==> config.mk <==
export PLATFORM = ihp-sg13g2
export DESIGN_NAME = mac_psum_post
export DESIGN_NICKNAME = d
export VERILOG_FILES = /design/src/rtl/mac_psum_post_pkg.sv /design/src/rtl/mac_psum_post_fifo.sv /design/src/rtl/mac_psum_post.sv
export SDC_FILE = /design/constraint.sdc
export NUM_CORES = 1
export LEC_CHECK = 0
export ABC_AREA = 0
export BUFFER_PORTS_ARGS = -buffer_cell sg13g2_buf_2
export CAP_MARGIN = 20
export CORE_ASPECT_RATIO = 1.75
export CORE_MARGIN = 18
export CORE_UTILIZATION = 35
export DETAILED_ROUTE_END_ITERATION = 8
export PLACE_DENSITY = 0.5
export SETUP_SLACK_MARGIN = 0.4
export SLEW_MARGIN = 20
export SYNTH_ARGS = -nofsm -noshare
export SYNTH_HDL_FRONTEND = slang
export SYNTH_SLANG_ARGS = --single-unit
export TNS_END_PERCENT = 30
==> constraint.sdc <==
create_clock -name clk -period 6.5 [get_ports clk]
set_input_delay 0.325 -clock clk [delete_from_list [all_inputs] [get_ports clk]]
set_output_delay 0.325 -clock clk [all_outputs]
set_load 0.01 [all_outputs]
==> src/rtl/mac_psum_post_pkg.sv <==
// Shared definitions for the MAC partial-sum post-processing stage:
// default widths, FSM state encoding, saturation limits and the
// accumulator-width helper.
package mac_psum_post_pkg;

    localparam int DATA_BIT_DEF = 16;
    localparam int ACC_BIT_DEF  = 2 * DATA_BIT_DEF + 2;

    typedef enum logic [1:0] {
        IDLE = 2'd0,
        ACC  = 2'd1,
        POST = 2'd2
    } state_t;

    // Accumulating num_ch values of acc_bit bits needs clog2(num_ch) extra
    // bits, plus one guard bit so the bias/rounding add cannot wrap.
    function automatic int acc_width(input int acc_bit, input int num_ch);
        return acc_bit + $clog2(num_ch) + 1;
    endfunction

    // Largest positive value representable in data_bit signed bits.
    function automatic longint sat_pos(input int data_bit);
        return (64'sd1 <<< (data_bit - 1)) - 64'sd1;
    endfunction

    // Most negative value representable in data_bit signed bits.
    function automatic longint sat_neg(input int data_bit);
        return -(64'sd1 <<< (data_bit - 1));
    endfunction

endpackage

==> src/rtl/mac_psum_post_fifo.sv <==
// psum_out_fifo: small synchronous FIFO with a registered head word.
// dout always presents the oldest entry and holds its last value when
// the FIFO runs empty. flush empties the FIFO on the next clock edge and
// takes priority over push and pop. DEPTH must be a power of two >= 2.
module psum_out_fifo #(
    parameter int WIDTH = 16,
    parameter int DEPTH = 4
) (
    input  logic             clk,
    input  logic             rst,
    input  logic             flush,
    input  logic             push,
    input  logic [WIDTH-1:0] din,
    input  logic             pop,
    output logic [WIDTH-1:0] dout,
    output logic             full,
    output logic             empty,
    output logic             almost_full
);

    localparam int PTR_W = (DEPTH > 1) ? $clog2(DEPTH) : 1;
    localparam int CNT_W = $clog2(DEPTH) + 1;

    logic [WIDTH-1:0] mem [DEPTH];
    logic [PTR_W-1:0] wr_ptr;
    logic [PTR_W-1:0] rd_ptr;
    logic [CNT_W-1:0] count;
    logic             pop_eff;
    logic             push_eff;

    assign empty       = (count == '0);
    assign full        = (count == CNT_W'(DEPTH));
    assign almost_full = (count == CNT_W'(DEPTH - 1));
    assign pop_eff     = pop && !empty;
    assign push_eff    = push && (!full || pop_eff);

    // Storage array write port.
    // NOTE: the storage array has no reset; contents are only ever read
    // behind a valid count, so resetting it would just cost flops and muxes.
    always_ff @(posedge clk) begin
        if (push_eff && !flush) begin
            mem[wr_ptr] <= din;
        end
    end

    // Pointers, occupancy and the registered head word.
    always_ff @(posedge clk or posedge rst) begin
        if (rst) begin
            wr_ptr <= '0;
            rd_ptr <= '0;
            count  <= '0;
            dout   <= '0;
        end else if (flush) begin
            wr_ptr <= '0;
            rd_ptr <= '0;
            count  <= '0;
        end else begin
            if (push_eff) begin
                wr_ptr <= wr_ptr + PTR_W'(1);
            end
            if (pop_eff) begin
                rd_ptr <= rd_ptr + PTR_W'(1);
            end
            case ({push_eff, pop_eff})
                2'b10:   count <= count + CNT_W'(1);
                2'b01:   count <= count - CNT_W'(1);
                default: count <= count;
            endcase
            // The head only changes when the oldest entry changes: a push
            // into an empty FIFO, or a pop exposing the next entry (which is
            // the incoming word when only one entry was stored).
            if (empty && push_eff) begin
                dout <= din;
            end else if (pop_eff && (count > CNT_W'(1))) begin
                dout <= mem[rd_ptr + PTR_W'(1)];
            end else if (pop_eff && push_eff) begin
                dout <= din;
            end
        end
    end

endmodule

==> src/rtl/mac_psum_post.sv <==
// mac_psum_post: accumulates NUM_CH signed partial sums from the 3-tap
// MAC, adds a bias aligned to the accumulator scale, rounds, shifts right
// by SHIFT and clamps to DATA_BIT bits, then queues the result in a small
// output FIFO. Requantized results pass through one register stage before
// entering the FIFO, so the first output appears two cycles after the
// last partial sum of a group is accepted.
// Build option: define PSUM_RELU_EN to clamp negative results to zero
// (ReLU) instead of saturating them to the negative limit.
module mac_psum_post
    import mac_psum_post_pkg::*;
#(
    parameter int DATA_BIT   = DATA_BIT_DEF,
    parameter int ACC_BIT    = 2 * DATA_BIT + 2,
    parameter int NUM_CH     = 4,
    parameter int SHIFT      = 8,
    parameter int FIFO_DEPTH = 4
) (
    input  logic                       clk,
    input  logic                       rst,
    input  logic                       clear,
    input  logic                       psum_valid,
    output logic                       psum_ready,
    input  logic signed [ACC_BIT-1:0]  psum_in,
    input  logic                       bias_we,
    input  logic signed [DATA_BIT-1:0] bias_in,
    output logic                       out_valid,
    input  logic                       out_ready,
    output logic [DATA_BIT-1:0]        out_data,
    output logic                       busy,
    output logic                       sat_flag
);

    localparam int ACC_W = acc_width(ACC_BIT, NUM_CH);
    localparam int BSH_W = DATA_BIT + SHIFT;
    // Post-processing width: wide enough for the accumulator, the shifted
    // bias and the rounding constant without any wrap.
    localparam int T_W   = ((ACC_W > BSH_W) ? ACC_W : BSH_W) + 2;
    localparam int CNT_W = $clog2(NUM_CH) + 1;

    localparam logic signed [T_W-1:0] RND     = T_W'(1) <<< (SHIFT - 1);
    localparam logic signed [T_W-1:0] POS_LIM = T_W'(sat_pos(DATA_BIT));
    localparam logic [DATA_BIT-1:0]   POS_Q   = {1'b0, {(DATA_BIT-1){1'b1}}};
`ifndef PSUM_RELU_EN
    localparam logic signed [T_W-1:0] NEG_LIM = T_W'(sat_neg(DATA_BIT));
    localparam logic [DATA_BIT-1:0]   NEG_Q   = {1'b1, {(DATA_BIT-1){1'b0}}};
`endif

    state_t                     state;
    logic signed [ACC_W-1:0]    acc;
    logic [CNT_W-1:0]           ch_cnt;
    logic signed [DATA_BIT-1:0] bias;
    logic                       run;
    logic                       res_valid;
    logic [DATA_BIT-1:0]        res_data;

    logic                       accept;
    logic                       no_room;
    logic                       fifo_full;
    logic                       fifo_empty;
    logic                       fifo_almost_full;

    logic signed [T_W-1:0]      t_sum;
    logic signed [T_W-1:0]      r_shift;
    logic [DATA_BIT-1:0]        q_data;
    logic                       q_clip;

    // A result sitting in the stage register is already committed to the
    // FIFO, so it counts against the free space when accepting new input.
    assign no_room    = fifo_full || (res_valid && fifo_almost_full);
    assign psum_ready = run && (state != POST) && !no_room;
    assign accept     = psum_valid && psum_ready;
    assign out_valid  = !fifo_empty;
    assign busy       = (state != IDLE) || res_valid || !fifo_empty;

    // Bias register: survives clear, only reset or a write changes it.
    // NOTE: clocked blocks use non-blocking assignments only, so every
    // register samples the values from before the edge.
    always_ff @(posedge clk or posedge rst) begin
        if (rst) begin
            bias <= '0;
        end else if (bias_we) begin
            bias <= bias_in;
        end
    end

    // Round, shift and clamp the finished accumulation.
    // NOTE: every output of this block gets a default first so no path
    // leaves one unassigned and infers a latch.
    always_comb begin
        t_sum   = T_W'(acc) + (T_W'(bias) <<< SHIFT) + RND;
        r_shift = t_sum >>> SHIFT;
        q_data  = r_shift[DATA_BIT-1:0];
        q_clip  = 1'b0;
`ifdef PSUM_RELU_EN
        if (r_shift < 0) begin
            q_data = '0;
        end else if (r_shift > POS_LIM) begin
            q_data = POS_Q;
            q_clip = 1'b1;
        end
`else
        if (r_shift > POS_LIM) begin
            q_data = POS_Q;
            q_clip = 1'b1;
        end else if (r_shift < NEG_LIM) begin
            q_data = NEG_Q;
            q_clip = 1'b1;
        end
`endif
    end

    // Accumulation FSM, result stage register and sticky saturation flag.
    always_ff @(posedge clk or posedge rst) begin
        if (rst) begin
            state     <= IDLE;
            acc       <= '0;
            ch_cnt    <= '0;
            run       <= 1'b0;
            res_valid <= 1'b0;
            res_data  <= '0;
            sat_flag  <= 1'b0;
        end else begin
            run       <= 1'b1;
            res_valid <= 1'b0;
            if (clear) begin
                state    <= IDLE;
                acc      <= '0;
                ch_cnt   <= '0;
                sat_flag <= 1'b0;
            end else begin
                case (state)
                    IDLE: begin
                        if (accept) begin
                            acc    <= ACC_W'(psum_in);
                            ch_cnt <= CNT_W'(1);
                            state  <= (NUM_CH == 1) ? POST : ACC;
                        end
                    end
                    ACC: begin
                        if (accept) begin
                            acc    <= acc + ACC_W'(psum_in);
                            ch_cnt <= ch_cnt + CNT_W'(1);
                            if (ch_cnt == CNT_W'(NUM_CH - 1)) begin
                                state <= POST;
                            end
                        end
                    end
                    POST: begin
                        res_data  <= q_data;
                        res_valid <= 1'b1;
                        if (q_clip) begin
                            sat_flag <= 1'b1;
                        end
                        acc    <= '0;
                        ch_cnt <= '0;
                        state  <= IDLE;
                    end
                    default: begin
                        state <= IDLE;
                    end
                endcase
            end
        end
    end

    psum_out_fifo #(
        .WIDTH (DATA_BIT),
        .DEPTH (FIFO_DEPTH)
    ) u_fifo (
        .clk         (clk),
        .rst         (rst),
        .flush       (clear),
        .push        (res_valid),
        .din         (res_data),
        .pop         (out_ready),
        .dout        (out_data),
        .full        (fifo_full),
        .empty       (fifo_empty),
        .almost_full (fifo_almost_full)
    );

endmodule

-- Word-level counts from Yosys, hierarchy flattened
Memory sizes are Yosys's and may differ from the RTL's.
Cells that the tools add are included.
- register bits after elaboration: 100
- RAM bits: 64
- input port bits: 56
- output and inout bits: 20
- memories kept: 1
- memories (name ; depth ; bits a word ; rd ports ; clocked after memory_dff ; wr ports ; line ; source):
    u_fifo.mem ; 4 ; 16 ; 1 ; 0 ; 1 ; mac_psum_post_fifo.sv:24 ; logic [WIDTH-1:0] mem [DEPTH];
- add/sub/neg operators: 8
- magnitude comparators: 3
- equality and inequality tests: 11
- mux-type cells: 33
- bitwise logic cells: 1
- reduce and logical (&&, ||, !) cells: 33
- operators by type and width (cell ; count):
    2-to-1 mux 37 bit ; 3
    one-hot mux 37 bit (3 select lines) ; 1
    2-to-1 mux 16 bit ; 5
    adder 38 x 9 -> 39 bit (second input constant) ; 1
    adder 37 x 24 -> 38 bit ; 1
    adder 37 x 34 -> 37 bit ; 1
    > comparator 31 x 16 -> 1 bit (second input constant) ; 1
    < comparator 31 x 16 -> 1 bit (second input constant) ; 1
    2-to-1 mux 2 bit ; 8
    2-to-1 mux 3 bit ; 4
    logical AND 1 bit ; 10
    nonzero test 2 bit ; 5
    2-to-1 mux 1 bit ; 9
    != test 3 bit (second input constant) ; 3
    one-hot mux 3 bit (3 select lines) ; 1
    adder 3 x 1 -> 3 bit (second input constant) ; 2
    == test 3 x 2 -> 1 bit (second input constant) ; 2
    one-hot mux 3 bit (2 select lines) ; 1
    AND reduction 2 bit ; 3
    AND reduction 3 bit ; 2
    nonzero test 3 bit ; 2
    adder 2 x 1 -> 2 bit (second input constant) ; 2
    == test 2 x 1 -> 1 bit (second input constant) ; 2
    == test 2 bit (second input constant) ; 2
    other kinds (11) ; 17

-- Logic depth before layout (Yosys ltp)
Gate-level depths: netlist of the first run.
- depth in word-level cells: 9
- depth in mapped cells: 18
- depth with buffers taken out: 12

-- Cells and area by module
Synthesis of the first run repeated with hierarchy kept, for this count alone.
- cell total of the unflattened synthesis: 1253
- area total of the unflattened synthesis: 20055.5 sq um
- by module, submodules not included (module ; times used ; cells an instance ; area each (sq um) ; sequential area each (sq um)):
    mac_psum_post ; 1 ; 943 ; 12551.1 ; 3772.1
    psum_out_fifo ; 1 ; 310 ; 7504.4 ; 4262.0

-- Worst setup path before layout of the first run
Ideal clock, no wire load.
- path type: reg-to-reg
- start point: register acc[8]
- end point: register res_data[4]
- arrival: 2028 ps
- data required time: 6383 ps
- setup slack: 4356 ps
- cell stages (with the launch flop): 17
- path buffers: 4
- path through: dfrbpq_1 > buf_16 > a21oi_2 > or3_1 > a221oi_1 > o21ai_1 > buf_4 > o21ai_1 > buf_8 > a21oi_2 > or3_1 > a221oi_1 > nand4_1 > a21oi_2 > buf_8 > a22oi_1 > and2_1
- word-level cells in the longest chain between the ends: 5
- elaborated cells between the ends (all ways): 6
- RTL lines (element ; line ; source):
    start, declared ; mac_psum_post.sv:49 ; logic signed [ACC_W-1:0] acc;
    start signal, assigned ; mac_psum_post.sv:134 ; acc <= ACC_W'(psum_in);
    start signal, assigned ; mac_psum_post.sv:141 ; acc <= acc + ACC_W'(psum_in);
    adder 37 x 24 -> 38 bit * ; mac_psum_post.sv:90 ; t_sum = T_W'(acc) + (T_W'(bias) <<< SHIFT) + RND;
    adder 38 x 9 -> 39 bit * ; mac_psum_post.sv:90 ;
    < comparator 31 x 16 -> 1 bit ; mac_psum_post.sv:105 ; end else if (r_shift < NEG_LIM) begin
    2-to-1 mux 16 bit ; mac_psum_post.sv:105 ;
    2-to-1 mux 16 bit * ; mac_psum_post.sv:102 ; if (r_shift > POS_LIM) begin
    end signal, assigned ; mac_psum_post.sv:149 ; res_data <= q_data;
    end, declared ; mac_psum_post.sv:54 ; logic [DATA_BIT-1:0] res_data;
Every way passes the cells marked *; elsewhere a longest branch is shown, timed or not.
A chain may end at the register's enable or synchronous reset.

-- Final worst setup path of the first run
- start point: register acc[9]
- end point: register res_data[8]
Same word-level chain as after synthesis.

==> qor.txt, run 1 <==
CP max FO: 8
Peak supply drop: 1.92 mV
Largest net degree at the start of global routing: 17
Initial core utilization: 35.3%
Syn Inst Count: 1,364
Fin crit period: 3.14 ns
Final-layout fill cell count: 3,670
Final WL: 41.2 mm
Detailed Routing Iterations Pass 1: 5
Pwr Density: 137 nW/um^2
ANT nets after route: 0
Synthesis warning total: 1
Violated checks: fanout limit
Leakage power: 2.26 uW
WP buf/inv: 3
Core area: 57,800 um^2
Latest clock arrival within the worst-skew pair: 0.30 ns
Register area: 8030 um^2
Seq/Total Area, Yosys: 39.5%
Max frequency: 0.318 GHz
Layout Skew: 0.0116 ns
Pint: 2600 uW
Max Slew Vio Count: 0
Die width: 218 um
Routed length per instance: 26.8 um
Worst Path Required: 6.68 ns
Die area: 77,500 um^2
RSZ-0062 raised after global routing: no
Syn_area_per_cell: 14.9 um^2
# DRC: 0
Share of layout cells above drive strength 1: 9.10%
Setup TNS: 0 ns
Outcome: finished with violations
Row Count: 84
Slew margin rel.: 74.9%
Final Hold Vio Count: 0
CTS tree: built
Total number of vias: 9,415
Antenna Cells: 0
Hold WC Path Type: input pin to flip-flop
Post_cts resized: 0
Most used DFF post-synth: dfrbpq_1
Part of the power in the clock network: 46.8%
Number of max-cap violations: 0
Synth top area cells: dfrbpq_1 39%, o21ai_1 6.0%, mux2_1 5.3%
H-tree depth: 5
Post-CTS Setup Bufs: 0
Port-buffer cells: 75
Area grow syn2layout: 14.9%
Vias per inst: 6.12
Max-fanout violation count: 1
WP data arrival: 3.32 ns
Endpoint class of the critical path: flip-flop
Sw Ratio: 18.6%
Crit-path leading delay family: compound AO/OA/AOI/OAI gates
Vias in the first global route: 9,186
Multi-input gate area: 10,800 um^2
Share of the synthesized area in the top cell type: 39.5%
GP Congestion: 0.489
CTS Buf Count: 49
First-pass GRT wire length: 63.9 mm
Die Ht: 355 um
Area leader, netlist: dfrbpq_1
GRT Resource Usage Total: 7.15%
Critical path class: flip-flop to flip-flop
# Taps: 0
Gate power share: 8.9%
Clock Path Buffers: 3
# hold bufs at CTS: 0
Root Driver: buf_16
Slew at the pin closest to its max-slew limit: 0.630 ns
Hpwl dp: 33.5 mm
Iteration-0 DRC Markers: 479
Synth Cell Area: 20,400 um^2
Critical path startpoint category: flip-flop
Slowest-stage cell, CP: o21ai_1
I/O Pins: 76
Number of library cell types mapped by synthesis: 38
Nets: 1,593
Initial antenna violation count: 0
Clk pin slew, worst setup/hold paths: 0.02 ns
Grt ovf: 0
Clock Sinks: 164
FF+latch count, synth: 164
Psw: 595 uW
Worst path max stage delay: 0.44 ns
Seq pwr share: 44.3%
Setup-failing EPs final: 0
Final period util: 48.3%
Most used cell, CP: buf_1
Final core utilization: 40.5%
Critical path, cell by cell: buf_1 -> a221oi_1 -> a221oi_1 -> o21ai_1 -> o21ai_1 -> buf_1 -> a22oi_1 -> nand3b_1 -> nor4_2 -> nand4_1 -> a21oi_2 -> buf_1 -> a22oi_1 -> and2_1
-- layer usage --
| metal | up-vias | global-route usage (%) | routed length [um] |
|---|---|---|---|
| Metal2 | 4125 | 20.1 | 24700 |
| Metal5 | - | 0 | 0 |
| Metal3 | 171 | 9.62 | 15500 |
| Metal1 | 5119 | - | - |
| Metal4 | 0 | 0 | 1010 |
-- stage by stage --
stage / std cells / total power, uW / hold WS [ns] / instance area (um^2) / setup slack, ns
global placement: 1486 / 1710 / 0.272 / 21200 / 3.46
CTS: 1539 / 3220 / 0.176 / 23400 / 3.34
detailed placement: 1486 / 1710 / 0.276 / 21200 / 3.35
global route: 1539 / 3310 / 0.174 / 23400 / 3.02
finish: 1539 / 3200 / 0.201 / 23400 / 3.36
floorplan: 1428 / 1650 / 0.262 / 20800 / 4.25
-- registers in the layout, summed over array words and instances (netlist names) --
register       cells
u_fifo.count       3
bias              16
res_data          16
state              2
u_fifo.mem        64
ch_cnt             3
acc               37
res_valid          1
u_fifo.dout       16
sat_flag           1
u_fifo.wr_ptr      2
run                1
u_fifo.rd_ptr      2
-- cell usage in the layout, fill, tap and decap left out, types with 37 or more instances in the layout --
cell type / n
and2_1: 40
buf_2: 75
nand2_1: 140
a21oi_1: 85
tiehi: 65
nor2b_1: 37
dfrbpq_1: 164
nand3_1: 39
nor2_1: 111
buf_1: 112
buf_16: 49
mux2_1: 60
xnor2_1: 59
o21ai_1: 135
inv_1: 56
a22oi_1: 40
-- power groups by stage --
stage	clock, uW	sequential (uW)	combinational [uW]
floorplan	0	1420	226
global placement	0	1430	284
detailed placement	0	1430	286
CTS	1520	1420	287
global route	1560	1420	319
finish	1500	1420	285
-- area by class of cell --
cell class / instances / area share, %
Timing Repair Buffer: 187 / 6.38
Clock buffer: 49 / 9.50
Inverter: 55 / 1.33
Sequential cell: 164 / 34.3
Tie cell: 65 / 2.02
Multi-Input combinational cell: 1015 / 46.3
Clock inverter: 4 / 0.0931
-- logic make-up (layout without fill, tap and decap cells) --
group	count (synthesis)	after routing	synth area share [%]
AO/OA/AOI/OAI	317	317	15.7
XOR/XNOR	90	90	6.42
buffers and inverters	184	295	7.26
flip-flops	164	164	39.5
multiplexers	76	76	8.34
other	1	65	0.0356
AND/OR/NAND/NOR	532	532	22.8
-- cells in the mapped netlist, types with 31 or more instances --
cell type,n
nand3_1,39
nor3_1,35
nor2_1,111
a21o_1,35
a21oi_1,85
mux2_1,60
nor2b_1,37
dfrbpq_1,164
nand2_1,140
o21ai_1,135
buf_1,98
xor2_1,31
inv_1,52
xnor2_1,59
and2_1,40
a22oi_1,40
-- worst register-to-register path, stage by stage, from the launching register on --
cell	delay (ns)
dfrbpq_1	0.17
buf_1	0.17
a221oi_1	0.12
a221oi_1	0.25
o21ai_1	0.26
o21ai_1	0.44
buf_1	0.25
a22oi_1	0.10
nand3b_1	0.20
nor4_2	0.17
nand4_1	0.24
a21oi_2	0.24
buf_1	0.22
a22oi_1	0.10
and2_1	0.09
-- path summary, 6_finish.rpt --
kind | start | end | slack (ns) | depth (start not counted)
max | acc[9]$_DFFE_PP0P_ | res_data[8]$_DFFE_PP0P_ | 3.36 | 14
min | bias_in[15] | bias[15]$_DFFE_PP0P_ | 0.20 | 3
max reg2reg | acc[9]$_DFFE_PP0P_ | res_data[8]$_DFFE_PP0P_ | 3.36 | 14
min reg2reg | u_fifo.mem[3][2]$_DFFE_PP_ | u_fifo.mem[3][2]$_DFFE_PP_ | 0.28 | 2
max in group asynchronous | rst | bias[12]$_DFFE_PP0P_ | 5.07 | 6
min in group asynchronous | rst | run$_DFF_PP0_ | 0.34 | 2
Power figures use the tool's default switching activity.
==> run 2: changes to the inputs <==
Settings changed: PLACE_DENSITY 0.5 to 0.52.
Clock period 6.5 ns to 2.8 ns, I/O delays scaled along.
==> run 2 against run 1 <==
Net effect:
- via count rose by 4.2%
- total power increased by 130%
- cell area increased by 3.4%
- sequential share of layout area down 1.1 points
- cell count increased by 4.3%
- the run still ends with fanout limit unresolved
- wire length rose by 3.1%
- sequential power up 130%
- worst setup slack worse by 2.9 ns
==> qor.txt, run 2 (same netlist as run 1, synthesis figures left out) <==
Peak supply drop: 9.63 mV (+400%)
# Taps: 0 (unchanged)
Critical path startpoint category: flip-flop
Area grow syn2layout: 18.9%
Grt ovf: 0 (unchanged)
Slew at the pin closest to its max-slew limit: 0.572 ns (-0.0572 ns)
Fin crit period: 2.33 ns (-0.811 ns)
Max Slew Vio Count: 0 (unchanged)
Largest net degree at the start of global routing: 17 (unchanged)
Most frequent cells in the layout: 154 x dfrbpq_1, 142 x buf_1, 139 x nand2_1
Leakage power: 2.23 uW (-1.4%)
Largest regs: u_fifo.mem x64, acc x37
Critical path class: flip-flop to flip-flop
Reg with most FFs: u_fifo.mem
Most common cell after layout, fill and taps aside: dfrbpq_1
First-pass GRT wire length: 65.1 mm (+1.9%)
CTS Buf Count: 49 (unchanged)
Die width: 218 um (unchanged)
Vias per inst: 6.11 (about the same)
Initial core utilization: 35.3% (unchanged)
CTS tree: built
Max-fanout violation count: 1 (unchanged)
Setup-failing EPs final: 0 (unchanged)
Number of max-cap violations: 0 (unchanged)
Final Hold Vio Count: 0 (unchanged)
Slew margin rel.: 77.2% (+2.3 points)
Root Driver: buf_16
Setup TNS: 0 ns (unchanged)
Clock Sinks: 164 (unchanged)
Vias in the first global route: 9,401 (+2.3%)
I/O Pins: 76 (unchanged)
# DRC: 0 (unchanged)
Total power: 7490 uW (+130%)
Iteration-0 DRC Markers: 523 (+9.2%)
Initial antenna violation count: 0 (unchanged)
CP max FO: 6 (-2)
Outcome: finished with violations
Routed length per instance: 26.5 um (-1.1%)
Violated checks: fanout limit
RSZ-0062 raised after global routing: yes
Die Ht: 355 um (unchanged)
Hpwl dp: 33.8 mm (+1.1%)
Total number of vias: 9,813 (+4.2%)
Nets: 1,659 (+4.1%)
Hold WC Path Type: input pin to flip-flop
Die area: 77,500 um^2 (unchanged)
Clk pin slew, worst setup/hold paths: 0.02 ns (about the same)
Worst Path Required: 2.96 ns (-3.72 ns)
Pwr Density: 309 nW/um^2 (+130%)
Max frequency: 0.429 GHz (+35%)
Detailed Routing Iterations Pass 1: 4 (-1)
Endpoint class of the critical path: flip-flop
Max reg flops: 64 (unchanged)
Port-buffer cells: 75 (unchanged)
GP Congestion: 0.483 (-1.1%)
Antenna Cells: 0 (unchanged)
Layout Skew: 0.0162 ns (+0.00456 ns)
H-tree depth: 5 (unchanged)
ANT nets after route: 0 (unchanged)
Share of layout cells above drive strength 1: 12.0% (+2.9 points)
Final period util: 83.2% (+35 points)
Clock Path Buffers: 3 (unchanged)
Core area: 57,800 um^2 (unchanged)
WP data arrival: 2.49 ns (-0.83 ns)
Row Count: 84 (unchanged)
Final WL: 42.5 mm (+3.1%)
Latest clock arrival within the worst-skew pair: 0.30 ns (about the same)
GRT Resource Usage Total: 7.26% (+0.11 points)
run 2: cell count changes in the layout (fill, tap and decap cells not counted), sizes merged:
cell | before | now
dlygate4sd3 | 0 | 8
buf | 236 | 294
run 2: routing by layer:
| metal | vias to the layer above | routed length [um] | GRT usage, % |
|---|---|---|---|
| Metal5 | - | 2 | 0 |
| Metal4 | 2 | 1460 | 0.0901 |
| Metal3 | 219 | 15900 | 9.77 |
| Metal2 | 4336 | 25100 | 20.4 |
| Metal1 | 5256 | - | - |
run 2: worst paths after layout:
check | slack [ns] | start | depth (start not counted) | end
max | 0.47 | acc[10]$_DFFE_PP0P_ | 15 | acc[35]$_DFFE_PP0P_
min | 0.03 | bias_in[9] | 3 | bias[9]$_DFFE_PP0P_
max reg2reg | 0.47 | acc[10]$_DFFE_PP0P_ | 15 | acc[35]$_DFFE_PP0P_
min reg2reg | 0.28 | u_fifo.mem[1][3]$_DFFE_PP_ | 2 | u_fifo.mem[1][3]$_DFFE_PP_
max in group asynchronous | 1.77 | rst | 5 | bias[11]$_DFFE_PP0P_
min in group asynchronous | 0.38 | rst | 3 | res_valid$_DFF_PP0_
run 2: final cells by class:
type                            instances  area, um^2
Clock buffer                           49        2220
Clock inverter                          4        21.8
Fill cell                            3616       33600
Inverter                               55         312
Multi-Input combinational cell       1015       10900
Sequential cell                       164        8050
Tie cell                               65         472
Timing Repair Buffer                  253        2180
run 2: critical path, cell delays in order (launching register included):
cell	delay (ns)
dfrbpq_1	0.22
buf_1	0.17
xor2_1	0.14
nand4_1	0.16
nor4_2	0.20
o21ai_1	0.08
buf_4	0.11
a221oi_1	0.16
buf_2	0.13
o21ai_1	0.08
and3_2	0.14
a21oi_2	0.14
or2_1	0.15
a22oi_1	0.09
or4_1	0.18
nand4_1	0.05
run 2: through the flow:
stage          util [%]  hold slack (ns)  std cells  setup slack (ns)  cell area, um^2
2_1_floorplan         -            0.236       1428             0.656            20800
4_1_cts            41.0          0.00682       1567             0.318            23700
3_3_place_gp       36.9            0.271       1501            0.0927            21300
3_5_place_dp       36.9            0.277       1501            0.0603            21300
5_1_grt            41.9          0.00435       1605             0.331            24200
6_report           41.9           0.0272       1605             0.469            24200
run 2: report_power, final:
part           internal, uW  switching [uW]  total, uW
logic                   305             414        719
clock network          2540             927       3470
registers              3240            58.2       3300
run 2: timing repair:
item,CTS,global route
setup buffers,12,31
gates resized for setup,6,32
gates cloned,0,0
hold buffers,1,7
hold endpoints to repair,1,7
endpoints found under the setup margin,28,28
pin swaps,6,22
==> run 3: changes to the inputs <==
Settings changed: ABC_AREA 0 to 1.
Clock period 2.8 ns to 2.11 ns, I/O delays scaled along.
==> run 3 against run 2 <==
Net effect:
- the run ends with fanout limit, setup timing unresolved
- non-clock buffer count rose by 107
- clock-buffer cell count unchanged
- combinational power grew to 2.9 times the previous value
- worst setup slack got worse by 1.1 ns
- register-to-register slack worse by 1.1 ns
- synthesized area decreased by 5.3%
- total power is 53% higher
- synthesized cell count increased by 4.1%
- wire length shrank 6.2%
- critical endpoint is now res_data[12]$_DFFE_PP0P_
- largest cell class unchanged
==> qor.txt, run 3 <==
# DRC: 0 (unchanged)
Synth top area cells: dfrbpq_1 42%, nand2_1 9.6%, nor2_1 6.5%
Slew margin rel.: 85.4% (+8.2 points)
H-tree depth: 5 (unchanged)
Total number of vias: 9,766 (-0.48%)
Iteration-0 DRC Markers: 443 (-15%)
Die width: 213 um (-2.3%)
Count leader, synth: nand2_1
Hpwl dp: 32.1 mm (-5.0%)
Core area: 54,200 um^2 (-6.1%)
Leakage power: 1.98 uW (-11%)
Nets: 1,888 (+14%)
CP max FO: 8 (+2)
Root Driver: buf_16
Finished Layout Cells: 1,834 (+14%)
Critical path startpoint category: flip-flop
Critical path launch point: bias[0]$_DFFE_PP0P_
Syn_area_per_cell: 13.6 um^2 (-9.1%)
Initial core utilization: 35.5% (+0.29 points)
Largest net degree at the start of global routing: 17 (unchanged)
Area leader, netlist: dfrbpq_1
Fin worst setup slack: -0.599 ns (-1.07 ns)
First-pass GRT wire length: 62.2 mm (-4.5%)
I/O Pins: 76 (unchanged)
Largest regs: u_fifo.mem x64, acc x37
Post-synth top cells: 256 x nand2_1, 173 x inv_1, 173 x nor2_1, 164 x dfrbpq_1, 119 x o21ai_1
Syn Inst Count: 1,420 (+4.1%)
Pwr Density: 469 nW/um^2 (+52%)
Max frequency: 0.369 GHz (-14%)
Detailed Routing Iterations Pass 1: 4 (unchanged)
Number of max-cap violations: 0 (unchanged)
Fin crit period: 2.71 ns (+0.378 ns)
Most common cell after layout, fill and taps aside: buf_1
Final period util: 128% (+45 points)
Peak supply drop: 14.4 mV (+49%)
GRT Resource Usage Total: 7.23% (-0.031 points)
Die Ht: 346 um (-2.4%)
Clock Path Buffers: 3 (unchanged)
GP Congestion: 0.486 (+0.58%)
Clock Sinks: 164 (unchanged)
WP data arrival: 2.88 ns (+0.39 ns)
Final WL: 39.9 mm (-6.2%)
Worst Path Required: 2.28 ns (-0.68 ns)
Vias in the first global route: 9,695 (+3.1%)
Most used DFF post-synth: dfrbpq_1
Synth Cell Area: 19,300 um^2 (-5.3%)
Row Count: 81 (-3.6%)
Routed length per instance: 21.7 um (-18%)
FF+latch count, synth: 164 (unchanged)
Grt ovf: 0 (unchanged)
Clk pin slew, worst setup/hold paths: 0.02 ns (about the same)
Reg with most FFs: u_fifo.mem
Antenna Cells: 0 (unchanged)
Most used cell, CP: nand2_2
Port-buffer cells: 75 (unchanged)
Share of the synthesized area in the top cell type: 41.7% (+2.2 points)
RSZ-0062 raised after global routing: yes
Layout Skew: 0.0156 ns (-0.000561 ns)
Violated checks: fanout limit, setup timing
CTS tree: built
Total power: 11,500 uW (+53%)
Max-fanout violation count: 1 (unchanged)
Placed Instances: 1,734 (+16%)
R2R cell count: 32 (+17)
Latest clock arrival within the worst-skew pair: 0.30 ns (about the same)
CTS Buf Count: 49 (unchanged)
Critical path class: flip-flop to flip-flop
Hold WC Path Type: input pin to flip-flop
Worst setup path end: res_data[12]$_DFFE_PP0P_
Number of library cell types mapped by synthesis: 36 (-5.3%)
ANT nets after route: 0 (unchanged)
Max reg flops: 64 (unchanged)
Final Hold Vio Count: 0 (unchanged)
R2R Path End: res_data[12]$_DFFE_PP0P_
Area grow syn2layout: 26.9%
Vias per inst: 5.32 (-13%)
Endpoint class of the critical path: flip-flop
Die area: 73,900 um^2 (-4.6%)
Max Slew Vio Count: 0 (unchanged)
Worst path max stage delay: 0.19 ns (-0.03 ns)
Setup-failing EPs final: 29 (+29)
Slew at the pin closest to its max-slew limit: 0.367 ns (-0.206 ns)
Share of layout cells above drive strength 1: 15.3% (+3.3 points)
Initial antenna violation count: 0 (unchanged)
Reg2reg setup slack: -0.60 ns (-1.07 ns)
Seq/Total Area, Yosys: 41.7% (+2.2 points)
Outcome: finished with violations
Synthesis warning total: 1 (unchanged)
Slowest-stage cell, CP: dfrbpq_2
Most frequent cells in the layout: 244 x buf_1, 229 x nand2_1, 175 x inv_1
# Taps: 0 (unchanged)
Worst reg2reg startpoint: bias[0]$_DFFE_PP0P_
run 3: cell types whose count changed after synthesis, moves of 29 or more:
cell,delta
and2_1,-29
buf_1,-54
nand2_1,+116
nor2_1,+62
inv_1,+121
nand2_2,+57
run 3: per-stage QoR:
| step | setup slack (ns) | TNS (ns) | util [%] | instance area, um^2 | hold slack [ns] |
|---|---|---|---|---|---|
| 6_report | -0.599 | -12.43 | 45.1 | 24500 | 0.0451 |
| 5_1_grt | -0.850 | -20.07 | 45.1 | 24500 | 0.0132 |
| 4_1_cts | -0.543 | -11.31 | 44.5 | 24200 | 0.0154 |
| 3_5_place_dp | -0.574 | -11.68 | 39.8 | 21600 | 0.283 |
| 3_3_place_gp | -0.545 | -11.00 | 39.8 | 21600 | 0.278 |
| 2_1_floorplan | -0.262 | -3.84 | - | 19800 | 0.201 |
run 3: worst max-delay path, delay by kind of cell, from the launching register on:
family,cells,cell delay (ns)
DFF,1,0.19
AOI/OAI and AO/OA,3,0.30
and+or+nand+nor,25,1.67
buffers and inverters,3,0.32
xor gates and xnor gates,1,0.09
run 3: metal layers:
| metal | vias up | track usage [%] | part of all wire, % | wire (um) |
|---|---|---|---|---|
| Metal5 | - | 0 | 0 | 0 |
| Metal4 | 0 | 0.0523 | 2.7 | 1090 |
| Metal3 | 134 | 9.82 | 36 | 14500 |
| Metal2 | 4177 | 20.0 | 61 | 24300 |
| Metal1 | 5455 | - | - | - |
run 3: how the worst min path moves through the flow:
stage / start / cells past startpoint / endpoint
3_5_place_dp: bias_in[9] / 3 / bias[9]$_DFFE_PP0P_
4_1_cts: psum_in[29] / 3 / acc[29]$_DFFE_PP0P_
5_1_grt: psum_in[29] / 3 / acc[29]$_DFFE_PP0P_
2_1_floorplan: bias_in[15] / 2 / bias[15]$_DFFE_PP0P_
6_report: bias_we / 2 / bias[3]$_DFFE_PP0P_
3_3_place_gp: ch_cnt[1]$_DFFE_PP0P_ / 2 / ch_cnt[1]$_DFFE_PP0P_
run 3: where the power goes:
group	internal, uW	switching (uW)	total (uW)
sequential	4600	159	4760
clock	3370	1230	4590
combinational	895	1230	2120
total	8860	2620	11500
run 3: cell families after synthesis:
logic type | synth area share (%)
xor+xnor | 4.67
flops | 41.7
mux | 3.58
simple gates | 26.6
other cells | 0.0377
compound gates | 14.4
buf+inv | 9.06
run 3: cell type report:
class / count / area [um^2]
fillers: 3413 / 29800
inverters: 177 / 1000
clock inverters: 4 / 21.8
flip-flops and latches: 164 / 8040
repair buffers: 360 / 3040
multi-input cells: 1015 / 9660
tie cells: 65 / 472
clock buffers: 49 / 2220
run 3: timing repair:
action | CTS | global route
endpoints found under the hold margin | 17 | 0
setup endpoints to repair | 48 | 85
hold buffers | 17 | 0
pin swaps | 9 | 42
setup buffers | 4 | 26
resized for setup | 11 | 30
